[src/rtl/dm_store_rmw_pkg.sv]
// Shared definitions for the sub-word store unit: op encodings, FSM states,
// lane widths and the alignment rule used by DM_RMW_ALIGN_CHECK_EN builds.
package dm_store_rmw_pkg;

    typedef enum logic [1:0] {
        OP_SW  = 2'b00,
        OP_SH  = 2'b01,
        OP_SB  = 2'b10,
        OP_RSV = 2'b11
    } op_e;

    typedef enum logic [2:0] {
        ST_IDLE = 3'd0,
        ST_RD   = 3'd1,
        ST_MRG  = 3'd2,
        ST_WR   = 3'd3,
        ST_ERR  = 3'd4
    } state_e;

    localparam int BYTE_W = 8;
    localparam int HALF_W = 16;
    localparam int WORD_W = 32;

    // sw must be word aligned, sh halfword aligned; sb and reserved never fault.
    function automatic logic misaligned(input op_e op, input logic [1:0] lane);
        case (op)
            OP_SW:   return lane != 2'b00;
            OP_SH:   return lane[0];
            default: return 1'b0;
        endcase
    endfunction

endpackage

[src/rtl/dm_store_rmw_merge.sv]
// Combinational lane merge: drops the narrowed store data into the addressed
// little-endian lane of the old word. sw replaces the whole word; reserved
// ops leave the old word untouched.
module dm_store_rmw_merge
    import dm_store_rmw_pkg::*;
(
    input  op_e               op,
    input  logic [1:0]        lane,
    input  logic [WORD_W-1:0] old_word,
    input  logic [WORD_W-1:0] wdata,
    output logic [WORD_W-1:0] merged
);

    // Overlay the byte/halfword on the old word at its lane offset.
    always_comb begin
        // NOTE: default assignment first keeps this block purely combinational (no latch).
        merged = old_word;
        case (op)
            OP_SW:   merged = wdata;
            OP_SH:   merged[{lane[1], 4'b0000} +: HALF_W] = wdata[HALF_W-1:0];
            OP_SB:   merged[{lane, 3'b000} +: BYTE_W]     = wdata[BYTE_W-1:0];
            default: merged = old_word;
        endcase
    end

endmodule

[src/rtl/dm_store_rmw.sv]
// Sub-word store unit in front of a word-only data memory. sw writes directly;
// sh/sb read the word, merge the lane and write it back. Define
// DM_RMW_ALIGN_CHECK_EN to drop misaligned sw/sh with an err pulse; otherwise
// the low misaligned address bits are simply ignored.
module dm_store_rmw
    import dm_store_rmw_pkg::*;
#(
    parameter int ADDR_W = 12
) (
    input  logic              clk,
    input  logic              rst_n,
    input  logic              req_valid,
    output logic              req_ready,
    input  logic [1:0]        req_op,
    input  logic [31:0]       req_addr,
    input  logic [31:0]       req_wdata,
    output logic              mem_re,
    output logic              mem_we,
    output logic [ADDR_W-1:0] mem_addr,
    output logic [31:0]       mem_wdata,
    input  logic [31:0]       mem_rdata,
    output logic              done,
    output logic              err
);

    state_e              state;
    op_e                 op_q;
    logic [ADDR_W+1:0]   addr_q;
    logic [WORD_W-1:0]   wdata_q;
    logic [WORD_W-1:0]   word_q;
    logic [WORD_W-1:0]   merged;
    logic                ready_q;
    logic                re_q;
    logic                we_q;
    logic                done_q;
    op_e                 req_op_e;
    logic                unused_addr_hi;

    assign req_op_e       = op_e'(req_op);
    // Byte-address bits above the memory's range are deliberately discarded.
    assign unused_addr_hi = ^req_addr[31:ADDR_W+2];

    dm_store_rmw_merge u_merge (
        .op       (op_q),
        .lane     (addr_q[1:0]),
        .old_word (word_q),
        .wdata    (wdata_q),
        .merged   (merged)
    );

`ifdef DM_RMW_ALIGN_CHECK_EN
    logic err_q;
    assign err = err_q;
`else
    assign err = 1'b0;
`endif

    // Store FSM: accept in IDLE, optional read/merge, single write, back to IDLE.
    always_ff @(posedge clk or negedge rst_n) begin
        if (!rst_n) begin
            // NOTE: latched request/word registers are reset too, so outputs derived from them start at 0.
            state   <= ST_IDLE;
            op_q    <= OP_SW;
            addr_q  <= '0;
            wdata_q <= '0;
            word_q  <= '0;
            ready_q <= 1'b1;
            re_q    <= 1'b0;
            we_q    <= 1'b0;
            done_q  <= 1'b0;
`ifdef DM_RMW_ALIGN_CHECK_EN
            err_q   <= 1'b0;
`endif
        end else begin
            // NOTE: non-blocking everywhere so each register sees pre-edge values of the others.
            re_q   <= 1'b0;
            we_q   <= 1'b0;
            done_q <= 1'b0;
`ifdef DM_RMW_ALIGN_CHECK_EN
            err_q  <= 1'b0;
`endif
            case (state)
                ST_IDLE: begin
                    if (req_valid) begin
                        op_q    <= req_op_e;
                        addr_q  <= req_addr[ADDR_W+1:0];
                        wdata_q <= req_wdata;
                        ready_q <= 1'b0;
`ifdef DM_RMW_ALIGN_CHECK_EN
                        if (misaligned(req_op_e, req_addr[1:0])) begin
                            state <= ST_ERR;
                            err_q <= 1'b1;
                        end else
`endif
                        if (req_op_e == OP_SH || req_op_e == OP_SB) begin
                            state <= ST_RD;
                            re_q  <= 1'b1;
                        end else begin
                            // Reserved op walks through WR only to pulse done.
                            state  <= ST_WR;
                            we_q   <= (req_op_e != OP_RSV);
                            done_q <= 1'b1;
                        end
                    end
                end
                ST_RD: begin
                    state <= ST_MRG;
                end
                ST_MRG: begin
                    word_q <= mem_rdata;
                    state  <= ST_WR;
                    we_q   <= 1'b1;
                    done_q <= 1'b1;
                end
                default: begin
                    // WR and ERR both last one cycle and return to IDLE.
                    state   <= ST_IDLE;
                    ready_q <= 1'b1;
                end
            endcase
        end
    end

    assign req_ready = ready_q;
    assign mem_re    = re_q;
    assign mem_we    = we_q;
    assign done      = done_q;
    assign mem_addr  = addr_q[ADDR_W+1:2];
    assign mem_wdata = (state == ST_WR && op_q != OP_RSV) ? merged : '0;

endmodule
[config.mk]
export PLATFORM = ihp-sg13g2
export DESIGN_NAME = dm_store_rmw
export DESIGN_NICKNAME = d
export VERILOG_FILES = /design/src/rtl/dm_store_rmw_pkg.sv /design/src/rtl/dm_store_rmw_merge.sv /design/src/rtl/dm_store_rmw.sv
export SDC_FILE = /design/constraint.sdc
export NUM_CORES = 1
export LEC_CHECK = 0
export BUFFER_PORTS_ARGS = -buffer_cell sg13g2_buf_4
export CAP_MARGIN = 20
export CORE_ASPECT_RATIO = 0.6
export CORE_MARGIN = 20
export CORE_UTILIZATION = 48
export DETAILED_ROUTE_END_ITERATION = 16
export HOLD_SLACK_MARGIN = 0.05
export PLACE_DENSITY = 0.75
export SLEW_MARGIN = 20
export SYNTH_ARGS = -nofsm -noshare
export SYNTH_HDL_FRONTEND = slang
export SYNTH_SLANG_ARGS = --single-unit
[constraint.sdc]
create_clock -name clk -period 0.9 [get_ports clk]
set_input_delay 0.045 -clock clk [delete_from_list [all_inputs] [get_ports clk]]
set_output_delay 0.045 -clock clk [all_outputs]
set_load 0.02 [all_outputs]
==> impl_metrics.env, run 1 <==
export IMPL_synth_comb_area_leader="multiplexers"
export IMPL_place_hpwl_um=15840
export IMPL_holdWs_ns=0.2997
export IMPL_worstSetupPathType="flop to output pin"
export IMPL_synth_seq_cells=86
export IMPL_cts_htree_levels=4
export IMPL_drc_errors=0
export IMPL_overflow=0
export IMPL_clock_latency_ns=0.29
export IMPL_design_area_mm2=0.01322
export IMPL_required_ns=0.85
export IMPL_synthMuxAreaShare=0.2237
export IMPL_hold_path_depth=4
export IMPL_p_per_area_mw_per_mm2=1682
export IMPL_setup_ws_ns=-0.4082
export IMPL_die_y_um=142.7
export IMPL_drt_iter0_drc=193
export IMPL_cts_tree="built"
export IMPL_routed_wirelength_um=21650
export IMPL_grt_pass1_wl_um=33180
export IMPL_worst_pin_slew_ns=0.2268
export IMPL_drv_fanout=1
export IMPL_max_cap_violations=0
export IMPL_tap_cell_count=0
export IMPL_synth_compound_area_share=0.09136
export IMPL_worstPathCellList="buf_1 -> o21ai_1 -> nand2b_2 -> a21oi_2 -> a21o_1 -> buf_4"
export IMPL_netlist_instances=424
export IMPL_drtAntennaViolNets=0
export IMPL_r2r_cells=5
export IMPL_fmax_mhz=764.4
export IMPL_yosys_area_share_simple=0.09463
export IMPL_grt_pass1_vias=4516
export IMPL_max_stage_delay_ns=0.23
export IMPL_yosysTopAreaCellShare=0.4994
export IMPL_grt_max_degree=17
export IMPL_nets=801
export IMPL_rr_endpoint="addr_q[7]$_DFFE_PN0P_"
export IMPL_synth_common_cells="mux2_1, dfrbpq_1, o21ai_1"
export IMPL_outcome="finished, violations left"
export IMPL_max_slew_margin=0.9096
export IMPL_dpl_cell_area_mm2=0.01063
export IMPL_p_leak_nw=390.1
export IMPL_vias_per_cell=5.705
export IMPL_gp_congestion=0.5647
export IMPL_synth_fp_nets=525
export IMPL_slew_viol_final=0
export IMPL_pin_count=150
export IMPL_fin_util=0.7874
export IMPL_layout_drive_gt1_share=0.3390
export IMPL_synthTopCellsByArea="dfrbpq_1, mux2_1, o21ai_1"
export IMPL_irDropWorstVdd_mv=23.89
export IMPL_holdPathEnd="word_q[2]$_DFFE_PN0P_"
export IMPL_cts_buffers=17
export IMPL_r2r_slack_ns=0.04
export IMPL_initial_core_util=0.5024
export IMPL_fin_crit_sh=1.454
export IMPL_synthDistinctLibCells=26
export IMPL_die_w_um=211.2
export IMPL_vias=4039
export IMPL_finalSetupViolCount=32
export IMPL_portBuffers=130
export IMPL_core_area_mm2=0.01679
export IMPL_avgSynthCellArea_um2=19.90
export IMPL_finClkSkew_ns=0.003001
export IMPL_wl_per_cell_um=30.58
export IMPL_cp_start_kind="flop"
export IMPL_drt_first_pass_iters=4
export IMPL_clk_path_buf_depth=2
export IMPL_synth_most_common_cell="mux2_1"
export IMPL_diodes=0
export IMPL_syn_to_final_growth_pct=56.73
export IMPL_post_synth_top_area_cell="dfrbpq_1"
export IMPL_critPathArrivalTime_ns=1.26
export IMPL_violations="fanout limit, setup timing"
export IMPL_yosys_warnings=1
export IMPL_cts_sinks=86
export IMPL_std_cell_rows=26
export IMPL_die_area_mm2=0.03013
export IMPL_synthXorXnorAreaFrac=0.003441
export IMPL_worstSetupEndpointType="output pin"
export IMPL_rsz0062_at_grt="yes"
export IMPL_min_from="mem_rdata[2]"
export IMPL_grt_total_usage=0.09835
export IMPL_clk_pin_slew_ns=0.03
export IMPL_yosysSeqAreaShare=0.4994
export IMPL_hold_violations=0
export IMPL_critPathMaxFanout=8
export IMPL_cp_slowest_cell="dfrbpq_2"
export IMPL_synth_area_mm2=0.008437
export IMPL_hold_path_class="primary input to flop"
export IMPL_grt_antenna_before_repair=0
export IMPL_synthFlopType="dfrbpq_1"
export IMPL_cts_root_buf="buf_8"
export IMPL_finalCriticalPeriod_ns=1.308
export IMPL_reg2reg_from="state[0]$_DFFE_PN0P_"
per-layer routing:
layer / share of wire / vias to the layer above / track usage / wire length, µm
Metal5: 0.00051 / - / 0 / 11
Metal4: 0.023 / 2 / 0.0003058 / 490
Metal3: 0.48 / 83 / 0.1693 / 10490
Metal2: 0.49 / 1876 / 0.2316 / 10670
Metal1: - / 2078 / - / -
flip-flops by register name (all words and copies together) (netlist names):
register   flops
addr_q        14
done           1
mem_re         1
mem_we         1
op_q           2
req_ready      1
state          2
wdata_q       32
word_q        32
logic make-up (layout without fill, tap and decap cells):
family          Yosys count  in the layout
xor+xnor                  2              2
buf+inv                  56            340
flops                    86             86
mux                     104            104
simple gates             96             96
compound gates           79             79
other cells               1              1
worst max-delay path by stage:
| stage | from | end | slack, ns | cells after the start |
|---|---|---|---|---|
| finish | op_q[1]$_DFFE_PN0P_ | mem_wdata[4] | -0.41 | 6 |
| CTS | op_q[0]$_DFFE_PN0P_ | mem_wdata[5] | -0.40 | 6 |
| global route | op_q[0]$_DFFE_PN0P_ | mem_wdata[7] | -0.46 | 6 |
| floorplan | addr_q[1]$_DFFE_PN0P_ | mem_wdata[30] | 0.06 | 6 |
| global placement | state[1]$_DFFE_PN0P_ | mem_wdata[26] | -0.1 | 6 |
| detailed placement | op_q[1]$_DFFE_PN0P_ | mem_wdata[11] | -0.12 | 6 |
power breakdown:
| group | switching [mW] | internal, mW |
|---|---|---|
| combinational | 3.91 | 5.53 |
| clock | 1.24 | 2.69 |
| sequential | 1.04 | 7.83 |
| total | 6.19 | 16.1 |
metrics by stage:
stage	cells	worst slack [ns]	TNS [ns]	power, mW
floorplan	424	0.06379	0	14.18
global placement	587	-0.09517	-1.163	16.88
detailed placement	587	-0.1227	-2.267	17.10
CTS	706	-0.3952	-11.69	21.95
global route	708	-0.4650	-13.72	23.19
finish	708	-0.4082	-11.25	22.24
worst max-delay path: cells and delay by family, from the launching register on:
family,cells,cell delay (ns)
and+or+nand+nor,1,0.08
AOI/OAI and AO/OA,3,0.43
buffers and inverters,2,0.22
DFF,1,0.23
placed cells by master, fill, tap and decap left out, drive strengths merged, types with 13 or more instances in the layout:
master,n
nor2,14
nand2,36
a21oi,18
dfrbpq,86
mux2,104
inv,19
dlygate4sd3,82
o21ai,43
nand2b,13
nor2b,20
buf,239
what timing repair did:
item,CTS,global route
hold buffers,82,0
setup buffers,10,2
pin swaps,16,14
setup endpoints to repair,52,87
endpoints found under the hold margin,91,0
gates resized for setup,41,23
layout make-up:
| type | instances | area, µm² |
|---|---|---|
| clock buffers | 17 | 749.3 |
| flip-flops and latches | 86 | 4224 |
| fillers | 591 | 3571 |
| tie cells | 1 | 7.258 |
| repair buffers | 304 | 4552 |
| inverters | 9 | 48.99 |
| multi-input cells | 281 | 3587 |
| clock inverters | 10 | 54.43 |
(Power assumes the default switching activity.)
==> run 2, diff against run 1 <==
- CORE_ASPECT_RATIO: 0.6 -> 1.75
==> impl_metrics.env, run 2 (same netlist as run 1, synthesis figures left out) <==
export IMPL_cts_sinks=86
export IMPL_p_leak_nw=405.0
export IMPL_outcome="finished, violations left"
export IMPL_vias=4082
export IMPL_die_y_um=215.4
export IMPL_p_per_area_mw_per_mm2=1671
export IMPL_drt_iter0_drc=175
export IMPL_cts_htree_levels=4
export IMPL_worstSetupEndpointType="output pin"
export IMPL_irDropWorstVdd_mv=31.29
export IMPL_worstPathCellList="nand2b_2 -> nor2_2 -> buf_8 -> nand2_2 -> o21ai_1 -> buf_4"
export IMPL_setup_ws_ns=-0.3414
export IMPL_worst_pin_slew_ns=0.2383
export IMPL_die_w_um=140.2
export IMPL_clk_pin_slew_ns=0.03
export IMPL_multiInputGateArea_mm2=0.003605
export IMPL_pin_count=150
export IMPL_clk_path_buf_depth=2
export IMPL_finalSetupViolCount=33
export IMPL_cts_root_buf="buf_8"
export IMPL_place_hpwl_um=15340
export IMPL_grt_total_usage=0.09505
export IMPL_std_cell_rows=45
export IMPL_hold_path_depth=4
export IMPL_overflow=0
export IMPL_syn_to_final_growth_pct=54.88
export IMPL_max_cap_violations=0
export IMPL_violations="fanout limit, setup timing"
export IMPL_reg_top3="wdata_q: 32 flops, word_q: 32 flops, addr_q: 14 flops"
export IMPL_hold_violations=0
export IMPL_core_area_mm2=0.01698
export IMPL_critPathArrivalTime_ns=1.20
export IMPL_routed_wirelength_um=20620
export IMPL_drc_errors=0
export IMPL_tap_cell_count=0
export IMPL_totalPowerFinal_mw=21.83
export IMPL_max_slew_margin=0.9050
export IMPL_r2r_cells=4
export IMPL_hold_path_class="primary input to flop"
export IMPL_cts_buffers=17
export IMPL_mostFrequentLayoutCell="buf_4"
export IMPL_fin_crit_sh=1.379
export IMPL_regArea_mm2=0.004224
export IMPL_fin_util=0.7694
export IMPL_drtAntennaViolNets=0
export IMPL_max_stage_delay_ns=0.21
export IMPL_drt_first_pass_iters=4
export IMPL_grt_pass1_wl_um=30900
export IMPL_worstSetupPathType="flop to output pin"
export IMPL_finalCriticalPeriod_ns=1.241
export IMPL_finClkSkew_ns=0.008342
export IMPL_required_ns=0.85
export IMPL_fmax_mhz=805.5
export IMPL_layout_drive_gt1_share=0.3395
export IMPL_portBuffers=130
export IMPL_critPathMaxFanout=8
export IMPL_cts_tree="built"
export IMPL_rsz0062_at_grt="yes"
export IMPL_crit_buf_inv=2
export IMPL_grt_antenna_before_repair=0
export IMPL_grt_pass1_vias=4255
export IMPL_initial_core_util=0.4968
export IMPL_nets=791
export IMPL_gp_congestion=0.5420
export IMPL_diodes=0
export IMPL_cp_num_cells=6
export IMPL_slew_viol_final=0
export IMPL_final_cell_mix="buf_4, mux2_1, dlygate4sd3_1"
export IMPL_clock_latency_ns=0.30
export IMPL_cp_slowest_cell="dfrbpq_2"
export IMPL_drv_fanout=1
export IMPL_wl_per_cell_um=29.54
export IMPL_grt_max_degree=17
export IMPL_cp_start_kind="flop"
export IMPL_nFillCells=638
export IMPL_die_area_mm2=0.03020
export IMPL_worst_path_dominant_cell_family="simple AND/OR/NAND/NOR gates"
export IMPL_vias_per_cell=5.848
-- run 2: power by group --
| group | internal, mW | switching (mW) | total (mW) |
|---|---|---|---|
| sequential | 7.83 | 1.09 | 8.92 |
| combinational | 5.29 | 3.73 | 9.02 |
| clock | 2.69 | 1.20 | 3.89 |
-- run 2: layout make-up --
type,count,share of cell area
Multi-Input combinational cell,281,0.2759
Clock buffer,17,0.05735
Clock inverter,10,0.004166
Inverter,9,0.003749
Timing Repair Buffer,294,0.3350
Sequential cell,86,0.3232
Tie cell,1,0.0005554
-- run 2: worst paths after layout --
check                                               to                   from  slack, ns
worst max-delay path                     mem_wdata[26]    op_q[0]$_DFFE_PN0P_      -0.34
max in group asynchronous       addr_q[13]$_DFFE_PN0P_                  rst_n       0.20
worst min register to register   word_q[7]$_DFFE_PN0P_  word_q[7]$_DFFE_PN0P_       0.30
min in group asynchronous          op_q[0]$_DFFE_PN0P_                  rst_n       0.36
worst min-delay path             word_q[3]$_DFFE_PN0P_           mem_rdata[3]       0.29
worst max register to register  word_q[11]$_DFFE_PN0P_   state[1]$_DFFE_PN0P_       0.04
-- run 2: metal layers --
layer   GRT usage  routed length (µm)  vias to the layer above
Metal5          0                   0                        -
Metal4          0                1003                        0
Metal3     0.1258                7873                      135
Metal2     0.2741               11740                     1890
Metal1          -                   -                     2057
-- run 2: stage by stage --
| step | std cells | hold slack [ns] | cell area (µm²) | setup TNS, ns | worst slack [ns] |
|---|---|---|---|---|---|
| floorplan | 424 | 0.1406 | 8437 | 0 | 0.06379 |
| global placement | 581 | 0.2065 | 10430 | -0.8749 | -0.06030 |
| detailed placement | 581 | 0.2089 | 10430 | -1.929 | -0.06796 |
| CTS | 694 | 0.2737 | 12880 | -10.47 | -0.3343 |
| global route | 698 | 0.2702 | 13070 | -13.20 | -0.4506 |
| finish | 698 | 0.2860 | 13070 | -9.946 | -0.3414 |
-- run 2: repair_timing --
| action | CTS | global route |
|---|---|---|
| hold endpoints to repair | 87 | 4 |
| setup endpoints to repair | 90 | 101 |
| hold buffers | 83 | 2 |
| pin swaps | 12 | 21 |
| cloned | 0 | 0 |
| resized for setup | 49 | 31 |
| setup buffers | 3 | 4 |
-- run 2: tightest hold or removal path: stages --
cell and delay, ns:
dlygate4sd3_1 0.36, buf_4 0.07, nand2_1 0.03, o21ai_1 0.04
==> run 3, diff against run 2 <==
- ABC_AREA: default -> 1
- PLACE_DENSITY: 0.75 -> 0.76
==> impl_metrics.env, run 3 <==
export IMPL_finalSetupViolCount=32
export IMPL_required_ns=0.85
export IMPL_p_seq_frac=0.391
export IMPL_avgSynthCellArea_um2=17.40
export IMPL_drv_fanout=1
export IMPL_cts_htree_levels=4
export IMPL_dp_slack_ns=-0.08301
export IMPL_clk_pin_slew_ns=0.03
export IMPL_critPathMaxFanout=8
export IMPL_grt_max_degree=17
export IMPL_holdWs_ns=0.3079
export IMPL_netlist_instances=470
export IMPL_syn_to_final_growth_pct=64.29
export IMPL_drc_errors=0
export IMPL_pin_count=150
export IMPL_cts_buffers=17
export IMPL_grt_pass1_vias=4326
export IMPL_violations="fanout limit, setup timing"
export IMPL_tns_ns=-10.72
export IMPL_portBuffers=130
export IMPL_pwr_share_comb=0.434
export IMPL_vias=4477
export IMPL_die_w_um=138.7
export IMPL_std_cell_rows=44
export IMPL_synthDistinctLibCells=22
export IMPL_slew_viol_final=0
export IMPL_worstPathCellList="buf_1 -> nor2_2 -> nand2_1 -> nand2_2 -> nand2_2 -> nand2_1 -> nor2b_1 -> nor2b_2 -> buf_8"
export IMPL_cts_root_buf="buf_8"
export IMPL_synth_common_cells="dfrbpq_1, mux2_1, nand2_1"
export IMPL_drt_first_pass_iters=5
export IMPL_yosys_warnings=1
export IMPL_post_synth_top_area_cell="dfrbpq_1"
export IMPL_fin_crit_sh=1.427
export IMPL_vias_per_cell=5.822
export IMPL_grt_total_usage=0.1012
export IMPL_hold_path_class="flop to flop"
export IMPL_final_cell_mix="buf_4, dlygate4sd3_1, dfrbpq_1"
export IMPL_worst_pin_slew_ns=0.2164
export IMPL_layout_drive_gt1_share=0.3810
export IMPL_r2r_slack_ns=0.01
export IMPL_yosysTopAreaCellShare=0.5151
export IMPL_mostFrequentLayoutCell="buf_4"
export IMPL_p_per_area_mw_per_mm2=1659
export IMPL_initial_core_util=0.4998
export IMPL_p_sw_mw=6.630
export IMPL_finalNonFillerCells=769
export IMPL_finClkSkew_ns=0.007528
export IMPL_drtAntennaViolNets=0
export IMPL_irDropWorstVdd_mv=19.17
export IMPL_grt_antenna_before_repair=0
export IMPL_yosys_area_share_simple=0.1757
export IMPL_synth_most_common_cell="dfrbpq_1"
export IMPL_fmax_mhz=778.4
export IMPL_gp_congestion=0.5550
export IMPL_cp_slowest_cell="dfrbpq_2"
export IMPL_synth_seq_cells=86
export IMPL_synthXorXnorAreaFrac=0.001775
export IMPL_fin_util=0.8211
export IMPL_synth_comb_area_leader="simple AND/OR/NAND/NOR gates"
export IMPL_critPathArrivalTime_ns=1.24
export IMPL_max_cap_violations=0
export IMPL_reg_top3="wdata_q: 32 flops, word_q: 32 flops, addr_q: 14 flops"
export IMPL_synthTopCellsByArea="dfrbpq_1, mux2_1, a21oi_1"
export IMPL_worst_path_dominant_cell_family="simple AND/OR/NAND/NOR gates"
export IMPL_synth_area_mm2=0.008179
export IMPL_outcome="finished, violations left"
export IMPL_wl_per_cell_um=29.24
export IMPL_place_hpwl_um=15430
export IMPL_intPower_mw=15.67
export IMPL_clock_power_share=0.174
export IMPL_rsz0062_at_grt="yes"
export IMPL_die_area_mm2=0.02949
export IMPL_yosysSeqAreaShare=0.5151
export IMPL_overflow=0
export IMPL_die_y_um=212.7
export IMPL_clk_path_buf_depth=2
export IMPL_cts_sinks=86
export IMPL_core_area_mm2=0.01637
export IMPL_grt_pass1_wl_um=32310
export IMPL_max_slew_margin=0.9137
export IMPL_hold_violations=0
export IMPL_synth_fp_nets=571
export IMPL_max_stage_delay_ns=0.21
export IMPL_dp_cells=638
export IMPL_cp_start_kind="flop"
export IMPL_cts_tree="built"
export IMPL_routed_wirelength_um=22490
export IMPL_setup_ws_ns=-0.3847
export IMPL_worstSetupEndpointType="output pin"
export IMPL_nFillCells=579
export IMPL_finalCriticalPeriod_ns=1.285
export IMPL_synth_compound_area_share=0.09603
export IMPL_synthMuxAreaShare=0.1309
export IMPL_worstSetupPathType="flop to output pin"
export IMPL_nets=862
export IMPL_crit_buf_inv=2
export IMPL_p_leak_nw=345.5
export IMPL_diodes=0
export IMPL_switching_share=0.2973
export IMPL_clock_latency_ns=0.30
export IMPL_drt_iter0_drc=368
export IMPL_synthFlopType="dfrbpq_1"
export IMPL_tap_cell_count=0
-- run 3: changes by cell type in the layout (fill, tap and decap cells not counted), sizes merged, moves of 15 or more --
cell   previous run  this run
nand2            36        62
a21oi            18        51
mux2            104        59
inv              19        40
o21ai            43        23
nor2             14        41
nor2b            20        35
buf             228       246
nand3             0        19
-- run 3: power by group through the flow --
stage	clock, mW	sequential [mW]	combinational (mW)
floorplan	0	8.30	5.06
global placement	0	8.60	7.64
detailed placement	0	8.65	7.85
CTS	3.91	8.67	8.66
global route	4.08	8.89	10.3
finish	3.89	8.73	9.68
-- run 3: worst register-to-register path: stages (launching register included) --
cell and delay (ns):
dfrbpq_2 0.20, nor2_2 0.08, nand2_2 0.12, buf_8 0.12
buf_8 0.09, mux2_1 0.15
-- run 3: per-stage QoR --
| step | power [mW] | area, µm² |
|---|---|---|
| 2_1_floorplan | 13.36 | 8241 |
| 6_report | 22.30 | 13440 |
| 5_1_grt | 23.29 | 13440 |
| 3_3_place_gp | 16.24 | 10530 |
| 3_5_place_dp | 16.49 | 10530 |
| 4_1_cts | 21.24 | 12960 |
-- run 3: layout make-up --
cell class	instances	area [µm²]	area share
timing repair buffer	312	4621	0.3439
tie	1	7.258	0.0005401
clock buffer	17	749.3	0.05577
clock inverter	10	54.43	0.004051
sequential	86	4224	0.3143
multi-input combinational	313	3602	0.2680
inverter	30	179.6	0.01337
-- run 3: per-layer routing --
layer / vias to the layer above / GRT usage / routed length [µm]
Metal1: 2218 / - / -
Metal2: 2047 / 0.2928 / 12940
Metal3: 209 / 0.1268 / 7984
Metal4: 3 / 0.008393 / 1544
Metal5: - / 0 / 15
-- run 3: cell families (layout without fill, tap and decap cells) --
| group | count (synthesis) | after routing |
|---|---|---|
| buf+inv | 70 | 369 |
| simple gates | 173 | 173 |
| other cells | 1 | 1 |
| mux | 59 | 59 |
| flops | 86 | 86 |
| xor+xnor | 1 | 1 |
| compound gates | 80 | 80 |
-- run 3: path summary, 6_finish.rpt --
| kind | startpoint | to | cells past startpoint |
|---|---|---|---|
| min in group asynchronous | rst_n | word_q[16]$_DFFE_PN0P_ | 2 |
| max | op_q[0]$_DFFE_PN0P_ | mem_wdata[13] | 9 |
| min | req_ready$_DFFE_PN1P_ | req_ready$_DFFE_PN1P_ | 2 |
| min reg2reg | req_ready$_DFFE_PN1P_ | req_ready$_DFFE_PN1P_ | 2 |
| max in group asynchronous | rst_n | wdata_q[10]$_DFFE_PN0P_ | 4 |
| max reg2reg | state[1]$_DFFE_PN0P_ | wdata_q[27]$_DFFE_PN0P_ | 5 |
-- run 3: repair_timing --
action,CTS,global route
setup buffers,3,18
setup endpoints to repair,52,88
hold buffers,83,1
endpoints found under the hold margin,89,1
gates resized for setup,48,56
gates cloned,0,0
pin swaps,8,31
